`src/rtl/sword_strobe_driver.sv`:
```
// sword_strobe_driver: debounced button -> single-cycle sw strobe with v-ack wait, retry and done/fail status
//   clk        in  rising-edge clock shared with the sword latch
//   reset      in  synchronous active-low reset
//   btn        in  raw asynchronous push-button level
//   v          in  acknowledge level from the sword latch
//   sw         out single-cycle strobe to the latch
//   busy       out high while debouncing, strobing or waiting for ack
//   done       out high once the latch acknowledged
//   fail       out high once all retries timed out
//   press_cnt  out saturating count of acknowledged presses (only with SWORD_DRV_PRESS_CNT_EN)
//   retry_cnt  out re-strobes used for the current press
module sword_strobe_driver #(
  parameter int DEBOUNCE_CYCLES = 4,
  parameter int ACK_TIMEOUT = 8,
  parameter int MAX_RETRY = 3,
  localparam int RW = (MAX_RETRY < 1) ? 1 : $clog2(MAX_RETRY + 1)
) (
  input  logic          clk,
  input  logic          reset,
  input  logic          btn,
  input  logic          v,
  output logic          sw,
  output logic          busy,
  output logic          done,
  output logic          fail,
`ifdef SWORD_DRV_PRESS_CNT_EN
  output logic [7:0]    press_cnt,
`endif
  output logic [RW-1:0] retry_cnt
);
  localparam int CW = $clog2(DEBOUNCE_CYCLES + 1);
  localparam int TW = (ACK_TIMEOUT < 2) ? 1 : $clog2(ACK_TIMEOUT);
  typedef enum logic [2:0] {IDLE, DEBOUNCE, STROBE, WAIT_ACK, DONE, FAIL} state_t;
  state_t state_q, state_d;
  logic [1:0] sync_q;
  logic [CW-1:0] cnt_q, cnt_d;
  logic [TW-1:0] timer_q, timer_d;
  logic [RW-1:0] retry_q, retry_d;
  logic sw_q, busy_q, done_q, fail_q;
  logic bs;
  assign bs = sync_q[1];
  always_comb begin
    state_d = state_q;
    cnt_d = cnt_q;
    timer_d = timer_q;
    retry_d = retry_q;
    case (state_q)
      IDLE: if (bs) begin
        state_d = DEBOUNCE;
        cnt_d = CW'(1);
      end
      DEBOUNCE: if (!bs) begin
        state_d = IDLE;
        cnt_d = '0;
      end else if (cnt_q == CW'(DEBOUNCE_CYCLES)) state_d = STROBE;
      else cnt_d = cnt_q + CW'(1);
      STROBE: begin
        state_d = WAIT_ACK;
        timer_d = '0;
      end
      WAIT_ACK: if (v) state_d = DONE;
      else if (timer_q == TW'(ACK_TIMEOUT - 1)) begin
        state_d = (retry_q < RW'(MAX_RETRY)) ? STROBE : FAIL;
        retry_d = (retry_q < RW'(MAX_RETRY)) ? retry_q + RW'(1) : retry_q;
      end else timer_d = timer_q + TW'(1);
      DONE: if (!v && !bs) begin
        state_d = IDLE;
        retry_d = '0;
      end
      FAIL: if (!bs) begin
        state_d = IDLE;
        retry_d = '0;
      end
      default: state_d = IDLE;
    endcase
  end
  // Outputs are flopped from the next state so they line up with state_q without extra latency.
  always_ff @(posedge clk) begin
    if (!reset) begin
      state_q <= IDLE;
      sync_q <= '0;
      cnt_q <= '0;
      timer_q <= '0;
      retry_q <= '0;
      sw_q <= 1'b0;
      busy_q <= 1'b0;
      done_q <= 1'b0;
      fail_q <= 1'b0;
    end else begin
      state_q <= state_d;
      sync_q <= {sync_q[0], btn};
      cnt_q <= cnt_d;
      timer_q <= timer_d;
      retry_q <= retry_d;
      sw_q <= state_d == STROBE;
      busy_q <= state_d inside {DEBOUNCE, STROBE, WAIT_ACK};
      done_q <= state_d == DONE;
      fail_q <= state_d == FAIL;
    end
  end
  assign sw = sw_q;
  assign busy = busy_q;
  assign done = done_q;
  assign fail = fail_q;
  assign retry_cnt = retry_q;
`ifdef SWORD_DRV_PRESS_CNT_EN
  logic [7:0] press_q;
  always_ff @(posedge clk) begin
    if (!reset) press_q <= '0;
    else if (state_q == WAIT_ACK && state_d == DONE && press_q != 8'hff) press_q <= press_q + 8'd1;
  end
  assign press_cnt = press_q;
`endif
endmodule
```
`config.mk`:
```
export PLATFORM = asap7
export DESIGN_NAME = sword_strobe_driver
export DESIGN_NICKNAME = d
export VERILOG_FILES = /design/src/rtl/sword_strobe_driver.sv
export SDC_FILE = /design/constraint.sdc
export NUM_CORES = 1
export LEC_CHECK = 0
export ABC_AREA = 1
export BUFFER_PORTS_ARGS = -buffer_cell BUFx2_ASAP7_75t_R
export CORE_ASPECT_RATIO = 1.5
export CORE_MARGIN = 1
export CORE_UTILIZATION = 53
export CORNER = TC
export DETAILED_ROUTE_END_ITERATION = 16
export PLACE_DENSITY = 0.78
export SYNTH_ARGS = -nofsm -noshare
export SYNTH_HDL_FRONTEND = slang
export SYNTH_SLANG_ARGS = --single-unit
export TNS_END_PERCENT = 100
```
`constraint.sdc`:
```
# times in ps, capacitances in fF
create_clock -name clk -period 240 [get_ports clk]
set_clock_uncertainty 20 [all_clocks]
set_input_delay 0 -clock clk [delete_from_list [all_inputs] [get_ports clk]]
set_output_delay 0 -clock clk [all_outputs]
set_load 5 [all_outputs]
```
; Yosys cells after proc, flatten, opt, wreduce, memory -nomap -nowiden
; Cells that the tools add are included.
[totals]
reg_bits = 17
input_bits = 4
output_inout_bits = 6
wordCells = 66
[op_classes]
n_addsub = 3
magnitude_cmp = 1
eq_ne = 20
muxes = 22
n_reduce_logical = 11
[ops]
columns = operator, n
row1 = $mux W3, 13
row2 = $eq A3 B3 Y1 const B, 6
row3 = $pmux W3 S6, 1
row4 = $ne A2 B2 Y1 const B, 7
row5 = $eq A3 B2 Y1 const B, 4
row6 = $pmux W3 S2, 2
row7 = $mux W2, 5
row8 = $add A3 B1 Y3 const B, 2
row9 = $eq A3 B1 Y1 const B, 2
row10 = $pmux W2 S3, 1
row11 = $reduce_and A3 Y1, 2
row12 = $reduce_and A6 Y1, 1
row13 = $reduce_bool A3 Y1, 2
row14 = $reduce_bool A2 Y1, 2
row15 = $logic_not A3 Y1, 1
row16 = $ne A3 B3 Y1 const B, 1
row17 = $add A2 B1 Y2 const B, 1
row18 = $logic_not A1 Y1, 2
row19 = $lt A2 B2 Y1 const B, 1
row20 = $logic_and A1 B1 Y1, 1

; Depth between registers and ports, before layout
; Gate-level depths: netlist of the first run.
[depth]
depth_word = 7
ltp_mapped = 9
mapped_depth_nobuf = 9

; Least setup slack after synthesis of the first run
; Ideal clock, no wire load.
[synth_path]
path_kind = register -> register
startpoint = reg state_q[1]
endpoint = reg retry_q[0], in the netlist retry_cnt[0]
arrival_ps = 218.8
path_slack_ps = -20.5
path_stages_with_launch = 9
period_less_slack_ps = 260.5
path_cell_list = DFFHQNx1 INVx6 NAND2x2 NOR2x2 INVx1 OAI21x1 INVx1 OAI21x1 AOI21x1
[synth_between]
elab_chain_len = 3
word_cells_on_any_way = 11
classes_between = eq/ne: 8 / mux: 1 / reduce/logical: 2
[synth_rtl]
columns = element, line_no
row1 = start: declaration, 34  ; state_t state_q, state_d;
row2 = start signal: assignment, 90  ; state_q <= state_d;
row3 = $eq A3 B3 Y1 or $eq A3 B2 Y1 (tied branches), 47  ; case (state_q)
row4 = $ne A2 B2 Y1 (no source line) or $reduce_bool A3 Y1 (tied branches), --
row5 = $reduce_and A6 Y1 (no source line), --
row6 = end signal: assignment, 94  ; retry_q <= retry_d;
row7 = end: declaration, 38  ; logic [RW-1:0] retry_q, retry_d;
; Parallel ways exist; a longest one is shown, timed or not.
; A chain may end at the register's enable or synchronous reset.

; Final worst setup path of the first run
[layout_path]
startpoint = reg state_q[1]
endpoint = reg fail_q, in the netlist fail
[layout_between]
elab_chain_len = 4
word_cells_on_any_way = 15
classes_between = eq/ne: 6 / mux: 8 / reduce/logical: 1
[layout_rtl]
columns = element, line_no
row1 = "$mux W3, on equally long branches", "62, 55"
row2 = "$mux W3, on equally long branches", "61, 52"
row3 = $pmux W3 S6 *, 47
row4 = $eq A3 B3 Y1 *, 98  ; fail_q <= state_d == FAIL;
row5 = end signal: assignment, 88  ; fail_q <= 1'b0;
row6 = end signal: assignment, 98
row7 = end: declaration, 39  ; logic sw_q, busy_q, done_q, fail_q;
; Every way passes the cells marked *; elsewhere a longest branch is shown, timed or not.

==> metrics.md, run 1 <==
| Metric | Value |
|---|---|
| Initial drt markers | 19 |
| Placed insts | 212 |
| Top post-synthesis cells by count | INVx1, DFFHQNx1, NOR2x1 |
| XOR/XNOR Fraction of Synth Area | less than 1% |
| Worst skew pair latency | between 40 and 50 ps |
| M2 wire length | 83 um |
| Clock Sinks | 17 |
| Global-route wire length before repair | 479 um |
| Synth Warn # | 1 |
| Startpoint types | register |
| Slew of the pin with the lowest slew margin | between 60 and 70 ps |
| Clock slew at reported path FFs | 29 ps |
| Remaining antenna violation count after routing | 0 |
| Port bufs | 9 |
| Largest net degree at the start of global routing | 10 |
| Worst IR Drop VDD | roughly 3200 uV |
| Layout cell share with drive strength beyond 1 | a little under half |
| CTS tree | built |
| Largest area contributor in the netlist | DFFHQNx1 |
| Period utilization | 104% |
| Setup WS pre-CTS | -9.21 ps |
| Post-synthesis simple-gate area fraction | between 40% and 50% |
| Power Dens Cells | ~6500 mW/mm^2 |
| Net switching power | 35.4 uW |
| Vias | about 1100 |
| Worst setup margin | -10.0 ps |
| Chip width | 6.64 um |
| R2r setup slk | -10 ps |
| Largest family of logic cells by synthesized area | simple AND/OR/NAND/NOR gates |
| Cell types occupying the most area after synthesis | DFFHQNx1, NOR2x1, AOI21x1 |
| Max Cap Viol | 0 |
| Full die area | 59.4 um^2 |
| CP arrival | around 260 ps |
| Internal power | 107 uW |
| CTS buffer count | 3 |
| Synth top area share | a little under 30% |
| Mapped cell area | roughly 17 um^2 |
| Overall routing resource usage | 6.54% |
| Outcome | complete, but fails checks |
| Syn Nets | between 100 and 150 |
| Non-filler cells, final | roughly 230 |
| CP Data Required Time | roughly 250 ps |
| Comb power frac | between 10% and 20% |
| Fin Setup TNS | -74.3 ps |
| FMAX | around 4 GHz |
| Drt drc | 0 |
| Mean Syn Cell Area | roughly 0.13 um^2 |
| DP HPWL | 227 um |
| Leak | 22.8 nW |
| Async SR Flop Fraction | 0% |
| RSZ-0062 raised after global routing | true |
| Htree depth | 1 |
| Max-slew violations | 0 |
| Die Y | ~9 um |
| Violated checks | negative setup slack |
| N_diodes | 0 |
| Crit Path Max Fanout | 5 |
| Final Hold Fails | 0 |
| Total Nets Final | 180 |
| Clock power frac | between 30% and 40% |
| Final min period | about 250 ps |
| Max_slew headroom | about 80% |
| Most numerous cell in the Yosys netlist | INVx1 |
| DR WL M3 | 159 um |
| Crit path kind | register to register |
| Sequential area share after synthesis | between 20 and 30% |
| Hold_ws | between 1 and 1.5 ps |
| Power Total | 143 uW |
| Vias per cell | 5.07 |
| Final Wtd Congestion | between 0.5 and 0.6 |
| DRT Pass-1 Iters | 3 |
| CP Capture Type | register |
| Final setup fails | 11 |
| IO Pins | 10 |
| P&R area growth vs syn | 27.9% |
| Complex-gate fraction of the synthesized area | between 15 and 20% |
| Reg power frac | 59.3% |
| Post-synthesis cell count | approximately 140 |
| Area of the core | 31.0 um^2 |
| Adder-cell share of the synthesized area | 0% |
| DR WL/cell | between 1 and 1.5 um |
| DRT Wirelength | ~270 um |
| DR WL M4 | 16 um |
| Clock buffer depth | 2 |
| Rows | 25 |
| Top FF cell, synth | DFFHQNx1 |
| Netlist cell types | 27 |
| GRT overflow | 0 |
| Initial Utilization | between 50 and 60% |
| Sw Share | approximately 25% |
| Vias in the first global route | 1215 |
| Clk root buf | BUFx2 |
| Hold Path Class | input port to register |
| Register bit total from synthesis | 17 |
## critical path, cell delays in order (launching register included)
cell	delay, ps
DFFHQNx2	77
BUFx6f	29
NOR2x1	17
NAND3x1	18
AOI21x1	21
NOR2x2	23
NOR2x2	14
AND2x4	20
## layout make-up
cell class / instances / area (um^2)
Clock buffer: 4 / 0.292
Fill cell: 176 / 9.13
Inverter: 29 / 1.50
Multi-Input combinational cell: 87 / 10.2
Sequential cell: 17 / 4.97
Tap cell: 50 / 1.46
Timing Repair Buffer: 38 / 3.38
## per-stage QoR
stage,utilization [%],instance area [um^2]
after floorplan,-,17.1
after global placement,66.9,20.7
after detailed placement,66.9,20.7
after CTS,70.1,21.7
after global routing,70.5,21.9
final,70.5,21.9
## cell usage in the layout (no fill, tap or decap), types with 3 or more instances in the layout
cell type  instances
BUFx6f             5
OAI21x1            7
NAND3x2            3
DFFHQNx1          16
NAND2x1           11
INVx2              7
NAND3x1            7
BUFx3             17
AND3x1             5
NOR2x2             5
NOR2x1            16
BUFx2             20
NAND2x2            7
AOI21x1           10
INVx1             19
## registers in the layout, summed over array words and instances (netlist names)
register	flops
timer_q	3
busy	1
sync_q	2
state_q	3
sw	1
cnt_q	3
fail	1
done	1
retry_cnt	2
## path summary, 6_finish.rpt
kind / from / to / cells after the start
worst max register to register: state_q[1]$_SDFF_PN0_ / fail$_SDFF_PN0_ / 7
worst min-delay path: btn / sync_q[0]$_SDFF_PN0_ / 5
worst max-delay path: state_q[1]$_SDFF_PN0_ / fail$_SDFF_PN0_ / 7
worst min register to register: sync_q[0]$_SDFF_PN0_ / sync_q[1]$_SDFF_PN0_ / 1
## power by group through the flow
| stage | clock [mW] | sequential [mW] | combinational, mW |
|---|---|---|---|
| finish | 0.0431 | 0.0847 | 0.0151 |
| global route | 0.0452 | 0.0847 | 0.0158 |
| CTS | 0.0437 | 0.0847 | 0.0151 |
| detailed placement | 0 | 0.0883 | 0.0128 |
| global placement | 0 | 0.0883 | 0.0127 |
| floorplan | 0 | 0.0887 | 0.00946 |
## cell families after synthesis
family	count (synthesis)
AND/OR/NAND/NOR	62
buffers and inverters	32
AO/OA/AOI/OAI	24
flip-flops	17
XOR/XNOR	1
## routing by layer
layer | vias to the layer above | global-route usage, % | share of wire, %
M7 | - | 0 | 0
M6 | 0 | 0 | 0
M5 | 0 | 2.66 | 3.3
M4 | 10 | 1.60 | 5.9
M3 | 35 | 16.0 | 59
M2 | 600 | 10.9 | 31
M1 | 495 | - | -
## what timing repair did
| action | 4_1_cts | 5_1_grt |
|---|---|---|
| setup endpoints to repair | 11 | 12 |
| hold buffers | 7 | 0 |
| pin swaps | 7 | 5 |
| endpoints found under the hold margin | 16 | 0 |
| resized for setup | 3 | 2 |
| setup buffers | 1 | 1 |
(Power assumes the default switching activity.)
==> run 2, diff against run 1 <==
--- a/config.mk
+++ b/config.mk
@@ -13,6 +13,7 @@
 export CORNER = TC
 export DETAILED_ROUTE_END_ITERATION = 16
 export PLACE_DENSITY = 0.78
+export RECOVER_POWER = 100
 export SYNTH_ARGS = -nofsm -noshare
 export SYNTH_HDL_FRONTEND = slang
 export SYNTH_SLANG_ARGS = --single-unit
==> metrics.md, run 2 (same netlist as run 1, synthesis figures left out) <==
| Metric | Value |
|---|---|
| Most frequent CP cell | NOR2x2 |
| Vias | about 1100 |
| Rows | 25 |
| Chip width | 6.64 um |
| Power Dens Cells | 6550 mW/mm^2 |
| Max Cap Viol | 0 |
| FMAX | 4.00 GHz |
| Worst IR Drop VDD | between 3000 and 4000 uV |
| Core Util, Final | roughly 70% |
| Max_slew headroom | about four fifths |
| Clk root buf | BUFx2 |
| CTS tree | built |
| Clock slew at reported path FFs | 29 ps |
| Outcome | complete, but fails checks |
| CP Capture Type | register |
| Htree depth | 1 |
| Final Hold Fails | 0 |
| Vias per cell | 5.08 |
| RSZ-0062 raised after global routing | true |
| Global-route wire length before repair | between 400 and 500 um |
| P&R area growth vs syn | 27.7% |
| Sw Share | 24.8% |
| Top flop regs | cnt_q (3), state_q (3), timer_q (3) |
| DRT Pass-1 Iters | 3 |
| GRT overflow | 0 |
| Internal power | roughly 110 uW |
| Initial drt markers | 18 |
| DR WL/cell | around 1.2 um |
| Period utilization | 104% |
| IO Pins | 10 |
| Worst setup margin | -10.0 ps |
| Reg power frac | between 50% and 60% |
| Hold Path Cell Cnt | 5 |
| Overall routing resource usage | about 6.5% |
| CP Data Required Time | ~250 ps |
| Port bufs | 9 |
| Area of the core | 31.0 um^2 |
| R2R depth | 7 |
| Max-slew violations | 0 |
| Slowest stage cell, crit path | DFFHQNx2 |
| Hold Path Class | input port to register |
| CP arrival | ~260 ps |
| Clock Sinks | 17 |
| Full die area | between 50 and 60 um^2 |
| Final min period | ~250 ps |
| Setup WS pre-CTS | -9.21 ps |
| Slowest stage delay, CP | 77 ps |
| Leading cell type in the layout, fill and taps excluded | BUFx2 |
| Clock power frac | 30.2% |
| Final setup fails | 11 |
| Initial Utilization | between 50% and 60% |
| Most frequent cells in the layout | BUFx2, INVx1, NOR2x1, DFFHQNx1, BUFx3 |
| CTS buffer count | 3 |
| Crit-path cells | BUFx6f -> NOR2x1 -> NAND3x1 -> AOI21x1 -> NOR2x2 -> NOR2x2 -> AND2x4 |
| Crit path kind | register to register |
| Vias in the first global route | 1215 |
| Net switching power | roughly 35 uW |
| DRT Wirelength | ~270 um |
| Remaining antenna violation count after routing | 0 |
| Die Y | approximately 9.0 um |
| DP HPWL | ~230 um |
| Total Nets Final | 180 |
| Largest net degree at the start of global routing | 10 |
| Startpoint types | register |
| Worst skew pair latency | 45 ps |
| Power Total | between 100 and 150 uW |
| Clock buffer depth | 2 |
| Comb power frac | between 10% and 20% |
| Filler Cell Count | between 150 and 200 |
| Crit Path Max Fanout | 5 |
| Slew of the pin with the lowest slew margin | between 60 and 70 ps |
| Violated checks | negative setup slack |
| Drt drc | 0 |
| N_diodes | 0 |
| Leak | ~23 nW |
| Final Wtd Congestion | between 0.5 and 0.6 |
| Layout cell share with drive strength beyond 1 | 45.1% |
-- run 2: changes by cell type in the layout (fill, tap and decap cells not counted) --
cell | before | now
BUFx2 | 20 | 22
BUFx3 | 17 | 15
-- run 2: cell type report --
class / instances / area (um^2) / area share [%]
multi-input cells: 87 / 10.2 / 47.0
flip-flops and latches: 17 / 4.97 / 22.8
inverters: 29 / 1.50 / 6.88
well taps: 50 / 1.46 / 6.68
repair buffers: 38 / 3.35 / 15.4
clock buffers: 4 / 0.292 / 1.34
-- run 2: worst max-delay path: cells and delay by family, from the launching register on --
family | cells | cell delay [ps]
compound gates | 1 | 21
buf+inv | 1 | 29
flops | 1 | 77
simple gates | 5 | 92
-- run 2: final timing paths --
check                         from                   end  slack [ps]
min                            btn  sync_q[0]$_SDFF_PN0_           1
max reg2reg  state_q[1]$_SDFF_PN0_       fail$_SDFF_PN0_         -10
max          state_q[1]$_SDFF_PN0_       fail$_SDFF_PN0_         -10
min reg2reg   sync_q[0]$_SDFF_PN0_  sync_q[1]$_SDFF_PN0_          31
-- run 2: power groups by stage --
stage          clock network, mW  registers [mW]  logic [mW]
2_1_floorplan                  0          0.0887     0.00946
3_3_place_gp                   0          0.0883      0.0127
3_5_place_dp                   0          0.0883      0.0128
4_1_cts                   0.0437          0.0847      0.0151
5_1_grt                   0.0452          0.0847      0.0158
6_report                  0.0431          0.0847      0.0151
-- run 2: routing by layer --
| metal | wire, um | vias to the layer above | GRT usage [%] |
|---|---|---|---|
| M1 | - | 495 | - |
| M2 | 82 | 601 | 10.9 |
| M3 | 159 | 37 | 16.0 |
| M4 | 17 | 10 | 1.60 |
| M5 | 9 | 0 | 2.66 |
| M6 | 0 | 0 | 0 |
| M7 | 0 | - | 0 |
-- run 2: repair_timing --
item | in CTS | in global routing
pin swaps | 7 | 5
endpoints found under the setup margin | 11 | 12
hold endpoints to repair | 16 | 0
resized for setup | 3 | 2
hold buffers | 7 | 0
setup buffers | 1 | 1
cloned | 0 | 0
-- run 2: per-stage QoR --
stage / setup TNS, ps / hold slack [ps] / cell area [um^2] / cells
CTS: -79.0 / 0.0300 / 21.7 / 224
global placement: -44.1 / 2.75 / 20.7 / 212
finish: -74.2 / 1.03 / 21.8 / 225
global route: -147 / 0.607 / 21.8 / 225
detailed placement: -74.5 / 2.89 / 20.7 / 212
floorplan: -20.5 / -14.0 / 17.1 / 136
==> run 3, diff against run 2 <==
--- a/config.mk
+++ b/config.mk
@@ -7,9 +7,11 @@
 export LEC_CHECK = 0
 export ABC_AREA = 1
 export BUFFER_PORTS_ARGS = -buffer_cell BUFx2_ASAP7_75t_R
+export CELL_PAD_IN_SITES_DETAIL_PLACEMENT = 0
+export CELL_PAD_IN_SITES_GLOBAL_PLACEMENT = 1
 export CORE_ASPECT_RATIO = 1.5
 export CORE_MARGIN = 1
-export CORE_UTILIZATION = 53
+export CORE_UTILIZATION = 42
 export CORNER = TC
 export DETAILED_ROUTE_END_ITERATION = 16
 export PLACE_DENSITY = 0.78
==> metrics.md, run 3 (same netlist as run 1, synthesis figures left out) <==
| Metric | Value |
|---|---|
| Overall routing resource usage | about 5.7% |
| CP Capture Type | register |
| Clock slew at reported path FFs | 33 ps |
| Outcome | complete, but fails checks |
| Crit path kind | register to register |
| Net switching power | between 30 and 40 uW |
| DR WL/cell | between 1 and 1.5 um |
| M2 wire length | slightly below 90 um |
| Clock power frac | between 30% and 40% |
| N_diodes | 0 |
| Core Util, Final | between 50% and 60% |
| Remaining antenna violation count after routing | 0 |
| Chip width | slightly above 7 um |
| CP arrival | roughly 270 ps |
| GRT overflow | 0 |
| Full die area | between 70 and 80 um^2 |
| Internal power | around 120 uW |
| Clk root buf | BUFx2 |
| CP Data Required Time | 256 ps |
| Global-route wire length before repair | roughly 500 um |
| DR WL M4 | ~15 um |
| Period utilization | 104% |
| CTS tree | built |
| Max-slew violations | 0 |
| Sw Share | 23.7% |
| Power Dens Cells | between 7000 and 8000 mW/mm^2 |
| Clock buffer depth | 2 |
| Htree depth | 1 |
| Crit Path Max Fanout | 5 |
| Largest net degree at the start of global routing | 11 |
| Setup WS pre-CTS | -9.59 ps |
| Vias | 1159 |
| DP HPWL | between 200 and 250 um |
| Max_slew headroom | between 80% and 90% |
| Filler Cell Count | roughly 210 |
| Vias per cell | approximately 5 |
| Layout cell share with drive strength beyond 1 | a little under half |
| Worst skew pair latency | around 46 ps |
| DR WL M3 | roughly 180 um |
| Drt drc | 0 |
| Initial drt markers | 8 |
| Total Nets Final | roughly 180 |
| DRT Pass-1 Iters | 2 |
| Most frequent cells in the layout | BUFx2, INVx1, BUFx3, NOR2x1, DFFHQNx1 |
| DRT Wirelength | 289 um |
| CTS buffer count | 3 |
| Top flop regs | cnt_q (3), state_q (3), timer_q (3) |
| Clock Sinks | 17 |
| FMAX | roughly 4 GHz |
| Fin Setup TNS | -74.6 ps |
| Startpoint types | register |
| Final Hold Fails | 0 |
| Power Total | 158 uW |
| Slew of the pin with the lowest slew margin | approximately 62 ps |
| Worst IR Drop VDD | 3520 uV |
| Fin area | roughly 22 um^2 |
| Die Y | between 9 and 10 um |
| Violated checks | negative setup slack |
| P&R area growth vs syn | 31.6% |
| Leading cell type in the layout, fill and taps excluded | BUFx2 |
| Leak | ~24 nW |
| Hold Path Class | input port to register |
| Placed inst area | between 20 and 25 um^2 |
| Area of the core | between 30 and 40 um^2 |
| Reg power frac | 53.4% |
| RSZ-0062 raised after global routing | true |
| Final Wtd Congestion | 0.525 |
| Worst setup margin | -10.3 ps |
| Rows | 28 |
| Comb power frac | 9.8% |
| Max Cap Viol | 0 |
| Initial Utilization | roughly 44% |
| Final min period | ~250 ps |
| Reg area | 4.97 um^2 |
| IO Pins | 10 |
| Final setup fails | 11 |
| Top sig layer | M5 |
| Port bufs | 9 |
| Multi-input gate area | 10.2 um^2 |
| Vias in the first global route | around 1200 |
## run 3: cell count changes in the layout (fill, tap and decap cells not counted)
cell / before / now
INVx4: 0 / 1
BUFx10: 0 / 1
INVx3: 2 / 1
BUFx3: 15 / 18
## run 3: power groups by stage
stage | Clock [mW] | Sequential [mW] | Combinational [mW]
floorplan | 0 | 0.0887 | 0.00946
global placement | 0 | 0.0883 | 0.0127
detailed placement | 0 | 0.0884 | 0.0128
CTS | 0.0593 | 0.0846 | 0.0155
global route | 0.0614 | 0.0847 | 0.0163
finish | 0.0584 | 0.0846 | 0.0155
## run 3: layout make-up
type / instances / share of cell area (%)
Inverter: 29 / 6.74
Tap cell: 56 / 7.26
Timing Repair Buffer: 42 / 16.4
Multi-Input combinational cell: 87 / 45.6
Sequential cell: 17 / 22.1
Clock buffer: 4 / 1.88
## run 3: path summary, 6_finish.rpt
kind / cells past startpoint / startpoint / slack (ps) / endpoint
max: 7 / state_q[1]$_SDFF_PN0_ / -10 / fail$_SDFF_PN0_
min: 6 / v / 7 / retry_cnt[1]$_SDFFE_PN0P_
min reg2reg: 1 / sync_q[0]$_SDFF_PN0_ / 31 / sync_q[1]$_SDFF_PN0_
max reg2reg: 7 / state_q[1]$_SDFF_PN0_ / -10 / fail$_SDFF_PN0_
## run 3: worst max-delay path: stages, from the launching register on
cell	delay [ps]
DFFHQNx2	77
BUFx6f	29
NOR2x1	18
NAND3x1	17
AOI21x1	21
NOR2x2	23
NOR2x2	14
AND2x4	20
## run 3: per-layer routing
metal | vias to the layer above | GRT usage [%]
M4 | 8 | 1.27
M5 | 0 | 2.25
M6 | 0 | 0
M3 | 38 | 13.5
M2 | 610 | 10.2
M1 | 503 | -
M7 | - | 0
## run 3: stage by stage
step           instances  hold WS [ps]
6_report             235          7.39
2_1_floorplan        136         -14.0
3_5_place_dp         217          2.89
3_3_place_gp         217          2.75
5_1_grt              235          9.41
4_1_cts              232          5.87
## run 3: repair_timing
| item | CTS | global route |
|---|---|---|
| pin swaps | 7 | 8 |
| gates resized for setup | 5 | 3 |
| hold buffers | 8 | 0 |
| endpoints found under the hold margin | 16 | 0 |
| setup buffers | 3 | 3 |
| setup endpoints to repair | 11 | 14 |
